**config.mk**
```make
export PLATFORM = asap7
export DESIGN_NAME = kpscan
export DESIGN_NICKNAME = d
export VERILOG_FILES = /design/src/rtl/kpscan.sv
export SDC_FILE = /design/constraint.sdc
export NUM_CORES = 1
export LEC_CHECK = 0
export BUFFER_PORTS_ARGS = -buffer_cell BUFx2_ASAP7_75t_R
export CORE_MARGIN = 1
export CORE_UTILIZATION = 37
export CORNER = BC
export CTS_CLUSTER_SIZE = 10
export DETAILED_ROUTE_END_ITERATION = 10
export SKIP_LAST_GASP = 1
export SYNTH_ARGS = -nofsm -noshare
export SYNTH_HDL_FRONTEND = slang
export SYNTH_SLANG_ARGS = --single-unit
```
**constraint.sdc**
```tcl
# times in ps, capacitances in fF
create_clock -name clk -period 620 [get_ports clk]
set_input_delay 31 -clock clk [delete_from_list [all_inputs] [get_ports clk]]
set_output_delay 31 -clock clk [all_outputs]
set_load 1 [all_outputs]
```
**src/rtl/kpscan.sv**
```systemverilog
`default_nettype none
// ============================================================================
// Module  : kpscan
// Brief   : Self-scanning, debounced matrix keypad controller with key events.
// Revision: 1.0
// ============================================================================
module kpscan #(
   parameter int NROWS        = 4,
   parameter int NCOLS        = 4,
   parameter int SCAN_DIV     = 1000,
   parameter int DEBOUNCE     = 4,
   parameter int REPEAT_EN    = 0,
   parameter int REPEAT_DELAY = 50,
   parameter int REPEAT_RATE  = 10,
   parameter int KW           = $clog2(NROWS * NCOLS)
) (
   input  logic             clk,
   input  logic             reset,
   input  logic [NROWS-1:0] kpr,
   output logic [NCOLS-1:0] kpc,
   output logic [KW-1:0]    key,
   output logic             key_valid,
   input  logic             key_rdy,
   output logic             key_held,
   output logic             multi,
   output logic             overflow
);

   localparam int DW   = $clog2(SCAN_DIV);
   localparam int CW   = $clog2(NCOLS);
   localparam int BW   = $clog2(DEBOUNCE + 1);
   localparam int RMAX = (REPEAT_DELAY > REPEAT_RATE) ? REPEAT_DELAY : REPEAT_RATE;
   localparam int RW   = $clog2(RMAX + 2);

   localparam logic [DW-1:0] c_DIV_LAST = DW'(SCAN_DIV - 1);
   localparam logic [CW-1:0] c_COL_LAST = CW'(NCOLS - 1);
   localparam logic [BW-1:0] c_DEB      = BW'(DEBOUNCE);
   localparam logic [RW-1:0] c_RDELAY   = RW'(REPEAT_DELAY);
   localparam logic [RW-1:0] c_RRATE    = RW'(REPEAT_RATE);

   typedef enum logic [1:0] {
      RES_NONE   = 2'd0,
      RES_SINGLE = 2'd1,
      RES_MULTI  = 2'd2
   } res_t;

   typedef enum logic {
      S_IDLE = 1'b0,
      S_HELD = 1'b1
   } state_t;

   logic [DW-1:0]    r_div;
   logic [CW-1:0]    r_col;
   logic [NCOLS-1:0] r_kpc;
   logic [1:0]       r_acc_n;
   logic [KW-1:0]    r_acc_idx;
   res_t             r_cand;
   logic [KW-1:0]    r_cand_idx;
   logic [BW-1:0]    r_cnt;
   state_t           r_state;
   logic [KW-1:0]    r_held_idx;
   logic [RW-1:0]    r_rfc;
   logic             r_rphase;
   logic [KW-1:0]    r_key;
   logic             r_valid;
   logic             r_multi;
   logic             r_ovf;

   logic             w_sample;
   logic             w_fend;
   logic [CW-1:0]    w_col_nxt;
   logic [1:0]       w_nlow;
   logic [KW-1:0]    w_hit_idx;
   logic [2:0]       w_sum;
   logic [1:0]       w_tot_n;
   logic [KW-1:0]    w_tot_idx;
   res_t             w_res;
   logic [KW-1:0]    w_res_idx;
   logic             w_same;
   logic [BW-1:0]    w_cnt_nxt;
   logic             w_committed;
   logic             w_go_held;
   logic             w_go_idle;
   logic             w_rep_frame;
   logic [RW-1:0]    w_rfc_inc;
   logic             w_rep_hit;
   logic             w_event;
   logic [KW-1:0]    w_ev_key;

   always_comb begin
      w_sample  = (r_div == c_DIV_LAST);
      w_fend    = w_sample && (r_col == c_COL_LAST);
      w_col_nxt = (r_col == c_COL_LAST) ? '0 : r_col + 1'b1;

      // Hit count saturates at 2: anything beyond one hit is simply MULTI.
      w_nlow    = 2'd0;
      w_hit_idx = '0;
      for (int r = 0; r < NROWS; r++) begin
         if (!kpr[r]) begin
            if (w_nlow != 2'd2) w_nlow = w_nlow + 2'd1;
            w_hit_idx = KW'(r * NCOLS + int'(r_col));
         end
      end
      w_sum     = {1'b0, r_acc_n} + {1'b0, w_nlow};
      w_tot_n   = (w_sum >= 3'd2) ? 2'd2 : w_sum[1:0];
      w_tot_idx = (r_acc_n == 2'd0) ? w_hit_idx : r_acc_idx;

      case (w_tot_n)
         2'd0:    w_res = RES_NONE;
         2'd1:    w_res = RES_SINGLE;
         default: w_res = RES_MULTI;
      endcase
      w_res_idx = (w_res == RES_SINGLE) ? w_tot_idx : '0;

      w_same    = (w_res == r_cand) && (w_res_idx == r_cand_idx);
      w_cnt_nxt = w_same ? ((r_cnt == c_DEB) ? r_cnt : r_cnt + 1'b1) : BW'(1);

      w_committed = w_fend && (w_cnt_nxt == c_DEB);
      w_go_held   = w_committed && (w_res == RES_SINGLE) &&
                    ((r_state == S_IDLE) || (r_held_idx != w_res_idx));
      w_go_idle   = w_committed && (w_res == RES_NONE) && (r_state == S_HELD);

      // Repeat frames are only those in which the held key is seen on its own.
      w_rep_frame = (REPEAT_EN != 0) && w_fend && (r_state == S_HELD) && !w_go_held &&
                    (w_res == RES_SINGLE) && (w_res_idx == r_held_idx);
      w_rfc_inc   = r_rfc + 1'b1;
      w_rep_hit   = w_rep_frame && (w_rfc_inc == (r_rphase ? c_RRATE : c_RDELAY));

      w_event  = w_go_held || w_rep_hit;
      w_ev_key = w_go_held ? w_res_idx : r_held_idx;
   end

   always_ff @(posedge clk) begin
      if (reset) begin
         r_div      <= '0;
         r_col      <= '0;
         r_kpc      <= ~NCOLS'(1);
         r_acc_n    <= 2'd0;
         r_acc_idx  <= '0;
         r_cand     <= RES_NONE;
         r_cand_idx <= '0;
         r_cnt      <= '0;
         r_state    <= S_IDLE;
         r_held_idx <= '0;
         r_rfc      <= '0;
         r_rphase   <= 1'b0;
         r_key      <= '0;
         r_valid    <= 1'b0;
         r_multi    <= 1'b0;
         r_ovf      <= 1'b0;
      end else begin
         r_div <= w_sample ? '0 : r_div + 1'b1;

         if (w_sample) begin
            r_col <= w_col_nxt;
            r_kpc <= ~(NCOLS'(1) << w_col_nxt);
            if (w_fend) begin
               r_acc_n   <= 2'd0;
               r_acc_idx <= '0;
            end else begin
               r_acc_n   <= w_tot_n;
               r_acc_idx <= w_tot_idx;
            end
         end

         if (w_fend) begin
            r_multi    <= (w_res == RES_MULTI);
            r_cand     <= w_res;
            r_cand_idx <= w_res_idx;
            r_cnt      <= w_cnt_nxt;
            if (w_go_held) begin
               r_state    <= S_HELD;
               r_held_idx <= w_res_idx;
            end else if (w_go_idle) begin
               r_state    <= S_IDLE;
            end
         end

         if (w_go_held || w_go_idle) begin
            r_rfc    <= '0;
            r_rphase <= 1'b0;
         end else if (w_rep_hit) begin
            r_rfc    <= '0;
            r_rphase <= 1'b1;
         end else if (w_rep_frame) begin
            r_rfc    <= w_rfc_inc;
         end

         // A transfer edge may reload a new event; otherwise a pending one wins.
         if (r_valid && key_rdy) begin
            r_valid <= w_event;
            if (w_event) r_key <= w_ev_key;
         end else if (r_valid) begin
            if (w_event) r_ovf <= 1'b1;
         end else if (w_event) begin
            r_valid <= 1'b1;
            r_key   <= w_ev_key;
         end
      end
   end

   assign kpc       = r_kpc;
   assign key       = r_key;
   assign key_valid = r_valid;
   assign key_held  = (r_state == S_HELD);
   assign multi     = r_multi;
   assign overflow  = r_ovf;

endmodule
`default_nettype wire

```
# ---- Yosys cells after proc, flatten, opt, wreduce, memory -nomap -nowiden
# Cells that the tools add are included.
# W data, S select, Z words.
dict set report totals {
  register_bits 43
  output_inout_bits 12
  in_bits 7
  word_cells 88
}
dict set report op_classes {
  magnitude_cmp 1
  reduce_logical 17
  n_eq_ne 14
  bitwise_logic 3
  mux 28
  shifts 1
  n_addsub 10
}
# cell count
set ops {}
lappend ops {{$mux W4} 9}
lappend ops {{$mux W2} 10}
lappend ops {{$add A10 B1 Y10 const B} 1}
lappend ops {{$eq A10 B10 Y1 const B} 1}
lappend ops {{$add A2 B1 Y2 const B} 4}
lappend ops {{$add A4 B2 Y4 const A} 2}
lappend ops {{$logic_and A1 B1 Y1} 8}
lappend ops {{$eq A3 B3 Y1 const B} 2}
lappend ops {{$logic_not A2 Y1} 3}
lappend ops {{$mux W1} 6}
lappend ops {{$mux W3} 2}
lappend ops {{$ne A2 B2 Y1 const B} 3}
lappend ops {{$add A3 B2 Y4 const A} 1}
lappend ops {{$eq A2 B1 Y1 const B} 2}
lappend ops {{$eq A2 B2 Y1 const B} 2}
lappend ops {{$eq A4 B4 Y1} 1}
lappend ops {{$ne A4 B4 Y1} 1}
lappend ops {{$not A4 Y4} 1}
lappend ops {{$pmux W2 S2} 1}
lappend ops {{$reduce_and A2 Y1} 2}
lappend ops {{$shl A1 B2 Y4 const A} 1}
lappend ops {{$add A2 B2 Y3} 1}
lappend ops {{$add A3 B1 Y3 const B} 1}
lappend ops {{$ge A3 B2 Y1 const B} 1}
lappend ops {{other kinds (7)} 8}

# ---- Depth between registers and ports, before layout
# Gate-level depths: netlist of the first run.
dict set report depth {
  word_depth 27
  mapped_depth 11
}

# ---- Least setup slack after synthesis of the first run
# OpenSTA, ideal clock, no wires.
dict set report synth_path {
  path_kind {register -> register}
  from {reg r_div[0]}
  to {reg r_held_idx[2]}
  t_arrival_ps 278.8
  stages_incl_launch_ff 11
  n_path_buf 2
  setup_time_ps 15.2
  path_slack_ps 326.0
  period_less_slack_ps 294.0
  path_cell_list {DFFHQNx1 -> OR3x2 -> OR5x1 -> OR4x2 -> OR2x2 -> BUFx6f -> OR5x1 -> AO211x2 -> BUFx6f -> NAND2x1 -> OA211x2}
}
dict set report synth_between {
  elab_chain_len 6
}
# item line
set synth_lines {}
lappend synth_lines {{from (decl)} 52} ;# logic [DW-1:0] r_div;
lappend synth_lines {{from (signal assigned)} 152} ;# r_div <= w_sample ? '0 : r_div + 1'b1;
lappend synth_lines {{$eq A10 B10 Y1 *} 91} ;# w_sample = (r_div == c_DIV_LAST);
lappend synth_lines {{$logic_and A1 B1 Y1 *} 92} ;# w_fend = w_sample && (r_col == c_COL_LAST);
lappend synth_lines {{$logic_and A1 B1 Y1} 118} ;# w_committed = w_fend && (w_cnt_nxt == c_DEB);
lappend synth_lines {{$logic_and A1 B1 Y1 (2 in a row)} 119} ;# w_go_held = w_committed && (w_res == RES_SINGLE) &&
lappend synth_lines {{$reduce_and A2 Y1 (no line) *} --}
lappend synth_lines {{to (signal assigned)} 173} ;# r_held_idx <= w_res_idx;
lappend synth_lines {{to (decl)} 61} ;# logic [KW-1:0] r_held_idx;
# Every way passes the cells marked *; elsewhere a longest branch is shown, timed or not.
# A chain may end at the register's enable or synchronous reset.

# ---- Worst setup path after layout of the first run
dict set report layout_path {
  from {reg r_div[0]}
  to {reg r_key[0] (netlist: key[0])}
}
dict set report layout_between {
  elab_chain_len 8
}
# item line
set layout_lines {}
lappend layout_lines {{$eq A10 B10 Y1 *} 91}
lappend layout_lines {{$logic_and A1 B1 Y1 *} 92}
lappend layout_lines {{$logic_and A1 B1 Y1 *} 118}
lappend layout_lines {{$logic_and A1 B1 Y1 * (2 in a row)} 119}
lappend layout_lines {{$mux W4 *} --}
lappend layout_lines {{$mux W4} --}
lappend layout_lines {{$mux W4 *} --}
lappend layout_lines {{to (signal assigned)} 192} ;# if (w_event) r_key <= w_ev_key;
lappend layout_lines {{to (signal assigned)} 197} ;# r_key <= w_ev_key;
lappend layout_lines {{to (decl)} 64} ;# logic [KW-1:0] r_key;
# Every way passes the cells marked *; elsewhere a longest branch is shown, timed or not. The select of a mux whose other input is x is not followed.

==> summary.txt, run 1 <==
Route
  – First-pass DRT Iterations: 3
  – ANT nets after route: 0
  – Iteration-0 DRC Markers: 26
  – DR vias: 2083
  – Vias/cell: 6.35
  – Routed length per instance: 1.56 um
  – Final wirelength: 511 um
  – Drt drc: 0

Die
  – IO Pins: 19
  – Die W: 11.4 um
  – Die area: 130 um^2
  – Num rows: 34
  – Starting density of the core: 38.0%
  – Total core area: 85.8 um^2
  – Chip height: 11.4 um

Worst setup path
  – Cells along the critical path: OR3x2 > OR5x1 > OR4x2 > OR2x2 > OR5x1 > AO211x2 > OR4x1 > OAI21x1
  – CP Max Fanout: 16
  – Worst EP required: 650 ps
  – Crit-path max cell delay: 53 ps
  – Critical register-to-register path startpoint: r_div[0]
  – Cell mode on critical path: OR5x1
  – CP Capture Type: register
  – Startpoint Class: register
  – Crit Path Class: reg -> reg
  – Flop-to-flop setup slack: 292 ps
  – Critical path arrival: 358 ps
  – Worst path bufs/invs: 0
  – Top Family by Delay on Critical Path: simple AND/OR/NAND/NOR gates
  – CP Launch Point: r_div[0]
  – Worst path slowest cell: OR4x2

CTS
  – Hold-fix buffers, CTS: 0
  – Reg clk slew, reported paths: 35 ps
  – CTS sink count: 42
  – Clk root buf: BUFx2
  – Clock latency on the worst-skew pair: 42 ps
  – Post-CTS Resized: 0
  – Cts bufs inserted: 5
  – CTS tree: built
  – CTS H-tree lvls: 2
  – Post-CTS Setup Inserts: 0
  – CTS Buffer Depth: 2

Finish
  – Diode count: 0
  – Sequential Area: 12.2 um^2
  – Nets: 266
  – Multi-input logic area: 17.8 um^2
  – Commonest cells after routing, fill and taps aside: 42 x DFFHQNx1, 32 x INVx1, 23 x BUFx2
  – Layout Utilization: 41.7%
  – Area Growth Syn to Fin: 9.66%
  – Layout filler cell count: 436
  – Most common cell after layout, fill and taps aside: DFFHQNx1
  – Layout cell share with drive strength beyond 1: 33.1%

Global route
  – Congestion Overflow GR: 0
  – First-pass GRT wire length: 855 um
  – Number of global-route vias before repair: 1928
  – Largest net degree at the start of global routing: 28
  – Aggregate global-route resource usage: 5.12%

Logic synthesis
  – Compound-Gate Fraction of Synth Area: 24.2%
  – Adder-Cell Fraction of Synth Area: 0.402%
  – Main combinational cell family by area after synthesis: compound AO/OA/AOI/OAI gates
  – Part of the Yosys area used for sequential elements: 37.6%
  – #FFs+latches synth: 42
  – Post-synthesis simple-gate area fraction: 23.6%
  – Distinct cells, synth: 33
  – Mapped Nets: 255
  – Synthesized area: 32.6 um^2
  – Synth Instances: 248
  – XOR/XNOR Fraction of Synth Area: 6.39%
  – Synth Warn #: 1
  – Mean Syn Cell Area: 0.132 um^2

Hold path
  – Hold path start: reset
  – Hold Crit Class: in -> reg

Power and ir drop
  – Sw power: 0.0485 mW
  – Max VDD drop: 2070 uV
  – Switch share: 25.1%
  – Pwr dens: 5390 nW/um^2
  – Pint: 0.144 mW
  – Total power draw: 0.193 mW
  – Gate power share: 7.6%
  – Sequential power share: 53.4%
  – Clock power frac: 39.0%
  – Pleak: 22.6 nW

STA
  – Slew margin rel.: 61.1%
  – Total negative slack: 0 ps
  – Max Clk Rate: 3.05 GHz
  – Final number of hold-violating endpoints: 0
  – Final Setup Violations: 0
  – Worst hold slack: 8.69 ps
  – RSZ-0062 raised after global routing: no
  – Measured slew at the worst slew-check pin: 125 ps
  – Final Skew: 5.26 ps
  – Pins over their slew limit: 0
  – Tcrit/Tclk final: 52.9%
  – Minimum clock period after layout: 328 ps

Placement
  – Dpl hpwl: 377 um
  – IO buf count: 18
  – Placer Congestion: 0.522

Job
  – Max_cap viols: 0

Outcome
  – Outcome: completed
-- kinds of logic (layout without fill, tap and decap cells) --
family                   Yosys count  after routing
AND/OR/NAND/NOR                   82             82
AO/OA/AOI/OAI                     64             64
buffers and inverters             46             58
flip-flops                        42             42
XOR/XNOR                          13             13
adder cells (fa/ha/maj)            1              1
-- worst reg2reg max path, stage delays in order, from the launching register on --
cell	delay [ps]
DFFHQNx1	51
OR3x2	35
OR5x1	34
OR4x2	53
OR2x2	34
OR5x1	32
AO211x2	35
OR4x1	35
OAI21x1	7
-- cell usage after synthesis, drive strengths merged --
cell    number  share of area (%)
OA31         2                1.3
OR5          2               0.72
AND4         3               0.94
DFFHQN      42                 38
NAND3        4                2.0
AO211        2                1.4
AND3        17                4.6
XOR2         4                2.0
OAI21        4                1.4
AO31         1               0.72
OR4          3               0.98
NOR2         8                2.3
AO33         1               0.45
MAJ          1               0.40
OR2          6                1.6
AO32         1               0.36
OA211       16                5.7
AOI211       3                1.6
AO221        1               0.45
AND2        10                2.7
INV         32                4.3
OA21         5                1.6
BUF         14                3.6
NAND2       18                4.8
AOI21        6                2.1
AO21        16                4.3
OR3         11                3.0
XNOR2        9                4.4
OAI22        6                2.7
-- through the flow --
stage / area (um^2) / setup slack [ps] / std cells
floorplan: 32.6 / 326 / 248
global placement: 34.7 / 303 / 320
detailed placement: 34.7 / 299 / 320
CTS: 35.8 / 293 / 328
global route: 35.8 / 283 / 328
finish: 35.8 / 292 / 328
-- path summary, 6_finish.rpt --
kind,endpoint,cells after the start
max reg2reg,key[0],8
min reg2reg,r_acc_idx[0],1
max,key[0],8
min,key_valid,2
-- cell type report --
type / instances / area share, %
Multi-Input combinational cell: 160 / 49.8
Sequential cell: 42 / 34.2
Tap cell: 68 / 5.54
Inverter: 32 / 3.91
Timing Repair Buffer: 18 / 3.67
Clock buffer: 6 / 2.24
Clock inverter: 2 / 0.611
-- routing by layer --
metal	track usage [%]	wire length [um]	vias to the layer above
M1	-	-	871
M2	12.3	224	1116
M3	9.38	234	86
M4	2.08	42	10
M5	1.26	10	0
M6	0	0	0
M7	0	0	-
-- sequential cells by signal, summed over array words and instances, names as in the netlist --
name / count
r_div: 10
key: 4
kpc: 4
r_acc_idx: 4
r_cand_idx: 4
r_held_idx: 4
r_cnt: 3
r_acc_n: 2
r_cand: 2
r_col: 2
key_held: 1
key_valid: 1
overflow: 1
-- power by group through the flow --
stage	Clock (mW)	Sequential, mW	Combinational, mW
2_1_floorplan	0	0.107	0.0130
3_3_place_gp	0	0.107	0.0147
4_1_cts	0.0764	0.103	0.0148
3_5_place_dp	0	0.107	0.0147
5_1_grt	0.0789	0.103	0.0154
6_report	0.0753	0.103	0.0147
(Power assumes the default switching activity.)
==> run 2, diff against run 1 <==
--- a/config.mk
+++ b/config.mk
@@ -5,6 +5,7 @@
 export SDC_FILE = /design/constraint.sdc
 export NUM_CORES = 1
 export LEC_CHECK = 0
+export ABC_AREA = 1
 export BUFFER_PORTS_ARGS = -buffer_cell BUFx2_ASAP7_75t_R
 export CORE_MARGIN = 1
 export CORE_UTILIZATION = 37
==> constraint.sdc (replaced) <==
# times in ps, capacitances in fF
create_clock -name clk -period 310 [get_ports clk]
set_input_delay 15.5 -clock clk [delete_from_list [all_inputs] [get_ports clk]]
set_output_delay 15.5 -clock clk [all_outputs]
set_load 1 [all_outputs]
==> summary.txt, run 2 <==
Outcome
  – Outcome: completed (unchanged)

Worst setup path
  – Critical path arrival: 322 ps (was 358 ps)
  – Worst EP required: 340 ps (was 650 ps)
  – Crit Path Class: reg -> reg (unchanged)
  – CP Capture Type: register (unchanged)
  – Startpoint Class: register (unchanged)
  – R2R depth: 13 (was 8)
  – CP Max Fanout: 10 (was 16)

Route
  – Highest metal layer with signal wires: M5 (unchanged)
  – First-pass DRT Iterations: 4 (was 3)
  – Routed length per instance: 1.45 um (was 1.56 um)
  – Drt drc: 0 (unchanged)
  – ANT nets after route: 0 (unchanged)
  – Wire length on M2: 214 um (was 224 um)
  – M3 Routed Length: 235 um (was 234 um)
  – DR vias: 2019 (was 2083)
  – Wire length on M4: 27 um (was 42 um)
  – Vias/cell: 5.92 (was 6.35)
  – Iteration-0 DRC Markers: 23 (was 26)
  – Final wirelength: 493 um (was 511 um)

Logic synthesis
  – Mean Syn Cell Area: 0.126 um^2 (was 0.132 um^2)
  – Synthesized area: 31.4 um^2 (was 32.6 um^2)
  – Part of the Yosys area used for sequential elements: 39.0% (was 37.6%)
  – Synth area leaders: DFFHQNx1 39%, NOR2x1 8.6%, INVx1 7.1% (was DFFHQNx1 38%, OA211x2 5.7%, NAND2x1 4.8%)
  – Ys flop type: DFFHQNx1 (unchanged)
  – #FFs+latches synth: 42 (unchanged)
  – Most common cell in the netlist: INVx1 (was DFFHQNx1)
  – Distinct cells, synth: 26 (was 33)
  – Most frequent cells after synthesis: 51 x INVx1, 42 x DFFHQNx1, 31 x NOR2x1, 13 x OAI21x1 (was 42 x DFFHQNx1, 32 x INVx1, 18 x NAND2x1, 17 x AND3x1)
  – Synth top area share: 39.0% (was 37.6%)
  – Mapped Nets: 256 (was 255)
  – Synth area leader: DFFHQNx1 (unchanged)
  – Synth Warn #: 1 (unchanged)
  – Synth Instances: 249 (was 248)
  – Async set-reset flop share out of synthesis: 0% (unchanged)

Power and ir drop
  – Sequential power share: 60.6% (was 53.4%)
  – Sw power: 0.0909 mW (was 0.0485 mW)
  – Gate power share: 9.8% (was 7.6%)
  – Total power draw: 0.338 mW (was 0.193 mW)
  – Clock power frac: 29.6% (was 39.0%)
  – Pleak: 21.1 nW (was 22.6 nW)
  – Pwr dens: 9600 nW/um^2 (was 5390 nW/um^2)
  – Max VDD drop: 2140 uV (was 2070 uV)
  – Pint: 0.247 mW (was 0.144 mW)
  – Switch share: 26.9% (was 25.1%)

Global route
  – Aggregate global-route resource usage: 5.14% (was 5.12%)
  – First-pass GRT wire length: 830 um (was 855 um)
  – Number of global-route vias before repair: 1938 (was 1928)
  – Largest net degree at the start of global routing: 18 (was 28)
  – Congestion Overflow GR: 0 (unchanged)

Finish
  – Cell Count, Final, Fillers Out: 341 (was 328)
  – Nets: 281 (was 266)
  – Commonest cells after routing, fill and taps aside: 51 x INVx1, 42 x DFFHQNx1, 31 x NOR2x1 (was 42 x DFFHQNx1, 32 x INVx1, 23 x BUFx2)
  – Layout cell share with drive strength beyond 1: 26.2% (was 33.1%)
  – Most common cell after layout, fill and taps aside: INVx1 (was DFFHQNx1)
  – Largest Register: r_div (unchanged)
  – Final Cell Area: 35.2 um^2 (was 35.8 um^2)
  – Area Growth Syn to Fin: 12.1% (was 9.66%)
  – Diode count: 0 (unchanged)
  – Layout Utilization: 43.0% (was 41.7%)
  – Layout filler cell count: 442 (was 436)
  – Max reg flops: 10 (unchanged)

STA
  – Total negative slack: 0 ps (unchanged)
  – RSZ-0062 raised after global routing: no (unchanged)
  – Tcrit/Tclk final: 94.1% (was 52.9%)
  – Final Setup Violations: 0 (unchanged)
  – Final Skew: 3.34 ps (was 5.26 ps)
  – Final number of hold-violating endpoints: 0 (unchanged)
  – Final WS setup: 18.2 ps (was 292 ps)
  – Measured slew at the worst slew-check pin: 82.8 ps (was 125 ps)
  – Minimum clock period after layout: 292 ps (was 328 ps)
  – Pins over their slew limit: 0 (unchanged)
  – Worst hold slack: 5.14 ps (was 8.69 ps)
  – Max Clk Rate: 3.43 GHz (was 3.05 GHz)
  – Slew margin rel.: 74.1% (was 61.1%)

CTS
  – CTS H-tree lvls: 2 (unchanged)
  – Clk root buf: BUFx2 (unchanged)
  – Clock latency on the worst-skew pair: 40 ps (was 42 ps)
  – CTS Buffer Depth: 2 (unchanged)
  – Cts bufs inserted: 5 (unchanged)
  – CTS tree: built (unchanged)
  – Reg clk slew, reported paths: 28 ps (was 35 ps)
  – CTS sink count: 42 (unchanged)

Die
  – Chip height: 11.2 um (was 11.4 um)
  – IO Pins: 19 (unchanged)
  – Num rows: 33 (was 34)
  – Starting density of the core: 38.4% (was 38.0%)
  – Die W: 11.2 um (was 11.4 um)
  – Total core area: 81.8 um^2 (was 85.8 um^2)
  – Die area: 126 um^2 (was 130 um^2)

Placement
  – Dpl hpwl: 377 um (about the same)
  – Placed Instances: 331 (was 320)
  – Cell area after placement: 34.5 um^2 (was 34.7 um^2)
  – Pre-CTS setup slack: 16.3 ps (was 299 ps)
  – Placer Congestion: 0.531 (was 0.522)
  – IO buf count: 18 (unchanged)

Hold path
  – Hold Crit Class: in -> reg (unchanged)
  – Hold Crit Depth: 3 (was 2)

Job
  – Max_cap viols: 0 (unchanged)
## run 2: cells by family (layout without fill, tap and decap cells)
kind of cell	count (synthesis)	in the layout	synth area share, %
flops	42	42	39.0
xor+xnor	10	10	5.11
compound gates	59	59	21.0
buf+inv	58	84	8.97
simple gates	80	80	25.9
## run 2: worst max-delay path: stages, from the launching register on
cell,delay (ps)
DFFHQNx1,47
INVx1,15
OAI21x1,11
NAND2x1,13
NOR2x2,22
NAND2x2,21
INVx3,13
NAND2x2,13
XOR2x2,26
NAND3x2,18
NOR3x2,14
NAND2x1,39
OAI21x1,15
AOI21x1,11
## run 2: what timing repair did
action | 4_1_cts | 5_1_grt
hold buffers | 1 | 1
gates resized for setup | 0 | 0
setup buffers | 0 | 0
hold endpoints to repair | 3 | 1
## run 2: cell type report
class	instances	area (um^2)	share of cell area, %
Sequential cell	42	12.2	34.8
Multi-Input combinational cell	149	16.3	46.4
Clock buffer	7	0.510	1.45
Inverter	52	2.30	6.55
Tap cell	66	1.92	5.47
Clock inverter	1	0.0729	0.207
Timing Repair Buffer	24	1.81	5.14
## run 2: layer usage
metal | vias to the layer above | track usage, %
M1 | 850 | -
M2 | 1093 | 11.6
M3 | 58 | 9.93
M4 | 18 | 1.71
M5 | 0 | 1.84
M6 | 0 | 0
M7 | - | 0
## run 2: final timing paths
path | from | endpoint | slack, ps
hold / removal | reset | key_held | 5
setup / recovery | r_acc_n[0] | r_held_idx[3] | 18
hold reg to reg | kpc[3] | kpc[3] | 37
setup reg to reg | r_acc_n[0] | r_held_idx[3] | 18
## run 2: power groups by stage
stage / combinational (mW) / clock (mW) / sequential (mW)
after detailed placement: 0.0327 / 0 / 0.213
after floorplan: 0.0269 / 0 / 0.213
after global routing: 0.0348 / 0.107 / 0.205
after global placement: 0.0326 / 0 / 0.213
after CTS: 0.0330 / 0.101 / 0.205
final: 0.0331 / 0.0999 / 0.205
==> run 3, diff against run 2 <==
--- a/config.mk
+++ b/config.mk
@@ -7,11 +7,14 @@
 export LEC_CHECK = 0
 export ABC_AREA = 1
 export BUFFER_PORTS_ARGS = -buffer_cell BUFx2_ASAP7_75t_R
+export CELL_PAD_IN_SITES_DETAIL_PLACEMENT = 0
+export CELL_PAD_IN_SITES_GLOBAL_PLACEMENT = 1
 export CORE_MARGIN = 1
 export CORE_UTILIZATION = 37
 export CORNER = BC
 export CTS_CLUSTER_SIZE = 10
 export DETAILED_ROUTE_END_ITERATION = 10
+export PLACE_DENSITY_LB_ADDON = 0.1
 export SKIP_LAST_GASP = 1
 export SYNTH_ARGS = -nofsm -noshare
 export SYNTH_HDL_FRONTEND = slang
==> summary.txt, run 3 (synthesis gave the netlist of run 2 again) <==
Job
  – Max_cap viols: 0 (unchanged)

Route
  – Routed length per instance: 1.50 um (was 1.45 um)
  – ANT nets after route: 0 (unchanged)
  – Wire length on M2: 232 um (was 214 um)
  – Drt drc: 0 (unchanged)
  – Wire length on M4: 26 um (was 27 um)
  – M3 Routed Length: 237 um (was 235 um)
  – Iteration-0 DRC Markers: 25 (was 23)
  – First-pass DRT Iterations: 3 (was 4)
  – Vias/cell: 5.72 (was 5.92)
  – Final wirelength: 509 um (was 493 um)
  – DR vias: 1945 (was 2019)

CTS
  – CTS sink count: 42 (unchanged)
  – Clock latency on the worst-skew pair: 41 ps (was 40 ps)
  – Reg clk slew, reported paths: 28 ps (about the same)
  – Post-CTS Setup Inserts: 0 (unchanged)
  – Cts bufs inserted: 5 (unchanged)
  – CTS H-tree lvls: 2 (unchanged)
  – Clk root buf: BUFx2 (unchanged)
  – CTS tree: built (unchanged)
  – CTS Buffer Depth: 2 (unchanged)

Die
  – Chip height: 11.2 um (unchanged)
  – Die area: 126 um^2 (unchanged)
  – Starting density of the core: 38.4% (unchanged)
  – Total core area: 81.8 um^2 (unchanged)
  – Num rows: 33 (unchanged)
  – Die W: 11.2 um (unchanged)
  – IO Pins: 19 (unchanged)

Worst setup path
  – Crit Path Class: reg -> reg (unchanged)
  – Top Family by Delay on Critical Path: simple AND/OR/NAND/NOR gates (unchanged)
  – CP Capture Type: register (unchanged)
  – Cells along the critical path: INVx1 > OAI21x1 > NAND2x1 > NOR2x2 > NAND2x2 > INVx3 > NAND2x2 > XOR2x2 > NAND3x2 > NOR3x2 > NAND2x1 > BUFx3 > OAI21x1 > AOI21x1 (was INVx1 > OAI21x1 > NAND2x1 > NOR2x2 > NAND2x2 > INVx3 > NAND2x2 > XOR2x2 > NAND3x2 > NOR3x2 > NAND2x1 > OAI21x1 > AOI21x1)
  – Worst path slowest cell: DFFHQNx1 (unchanged)
  – Critical path arrival: 312 ps (was 322 ps)
  – CP Max Fanout: 11 (was 10)
  – Startpoint Class: register (unchanged)
  – Crit-path max cell delay: 47 ps (about the same)
  – Worst path bufs/invs: 3 (was 2)
  – Worst EP required: 341 ps (was 340 ps)

Placement
  – Placer Congestion: 0.516 (was 0.531)
  – Dpl hpwl: 390 um (was 377 um)
  – Cell area after placement: 34.4 um^2 (was 34.5 um^2)
  – IO buf count: 18 (unchanged)

Finish
  – Layout Utilization: 42.9% (was 43.0%)
  – Layout cell share with drive strength beyond 1: 25.9% (was 26.2%)
  – Area Growth Syn to Fin: 11.9% (was 12.1%)
  – Max reg flops: 10 (unchanged)
  – Layout filler cell count: 441 (was 442)
  – Nets: 280 (was 281)
  – Final Cell Area: 35.1 um^2 (was 35.2 um^2)
  – Most common cell after layout, fill and taps aside: INVx1 (unchanged)
  – Sequential Area: 12.2 um^2 (unchanged)
  – Diode count: 0 (unchanged)
  – Multi-input logic area: 16.3 um^2 (unchanged)
  – Commonest cells after routing, fill and taps aside: 51 x INVx1, 42 x DFFHQNx1, 31 x NOR2x1 (unchanged)
  – Largest Register: r_div (unchanged)

STA
  – RSZ-0062 raised after global routing: no (unchanged)
  – Pins over their slew limit: 0 (unchanged)
  – Minimum clock period after layout: 281 ps (was 292 ps)
  – Slew margin rel.: 73.4% (was 74.1%)
  – Max Clk Rate: 3.55 GHz (was 3.43 GHz)
  – Measured slew at the worst slew-check pin: 85.1 ps (was 82.8 ps)
  – Final number of hold-violating endpoints: 0 (unchanged)
  – Tcrit/Tclk final: 90.8% (was 94.1%)
  – Final Skew: 3.93 ps (was 3.34 ps)
  – Total negative slack: 0 ps (unchanged)
  – Final Setup Violations: 0 (unchanged)

Power and ir drop
  – Max VDD drop: 2230 uV (was 2140 uV)
  – Total power draw: 0.337 mW (was 0.338 mW)
  – Pleak: 21.0 nW (was 21.1 nW)
  – Pwr dens: 9610 nW/um^2 (was 9600 nW/um^2)

Outcome
  – Outcome: completed (unchanged)

Global route
  – Number of global-route vias before repair: 1948 (was 1938)
  – First-pass GRT wire length: 868 um (was 830 um)
  – Aggregate global-route resource usage: 5.44% (was 5.14%)
  – Congestion Overflow GR: 0 (unchanged)
  – Largest net degree at the start of global routing: 18 (unchanged)

Hold path
  – Hold Crit Class: in -> reg (unchanged)
[run 3: metal layers]
| layer | up-vias | share of wire, % | global-route usage [%] |
|---|---|---|---|
| M7 | - | 0 | 0 |
| M6 | 0 | 0 | 0 |
| M4 | 16 | 5.1 | 2.03 |
| M5 | 0 | 2.6 | 1.64 |
| M2 | 1035 | 46 | 12.3 |
| M1 | 848 | - | - |
| M3 | 46 | 47 | 10.5 |
[run 3: area by class of cell]
cell class / instances / share of cell area, %
flip-flops and latches: 42 / 34.9
inverters: 52 / 6.56
repair buffers: 23 / 4.90
clock inverters: 1 / 0.208
well taps: 66 / 5.48
multi-input cells: 149 / 46.5
clock buffers: 7 / 1.45
[run 3: path summary, 6_finish.rpt]
check / startpoint / end / slack, ps / cells after the start
worst min register to register: kpc[3] / kpc[3] / 37 / 1
worst max-delay path: r_acc_n[0] / r_held_idx[1] / 29 / 14
worst min-delay path: reset / key_held / 2 / 3
worst max register to register: r_acc_n[0] / r_held_idx[1] / 29 / 14
[run 3: through the flow]
step                setup slack (ps)  hold WS (ps)  cells
detailed placement              25.4          36.4    330
floorplan                       49.5          29.6    249
CTS                             28.5          3.01    340
global route                    14.3          2.94    340
global placement                23.9          36.2    330
finish                          28.6          2.43    340
[run 3: worst min-delay path, stage by stage]
cell	delay (ps)
BUFx2	10
BUFx2	21
AOI21x1	8
[run 3: power by group]
| group | internal [mW] | total (mW) | leakage, nW | switching [mW] |
|---|---|---|---|---|
| Combinational | 0.0108 | 0.0328 | 13.9 | 0.0220 |
| Sequential | 0.204 | 0.205 | 6.79 | 0.000925 |
| Clock | 0.0319 | 0.0995 | 0.353 | 0.0676 |
[run 3: timing repair]
| action | in CTS | in global routing |
|---|---|---|
| hold endpoints to repair | 3 | 0 |
| hold buffers | 2 | 0 |
| resized for setup | 0 | 0 |
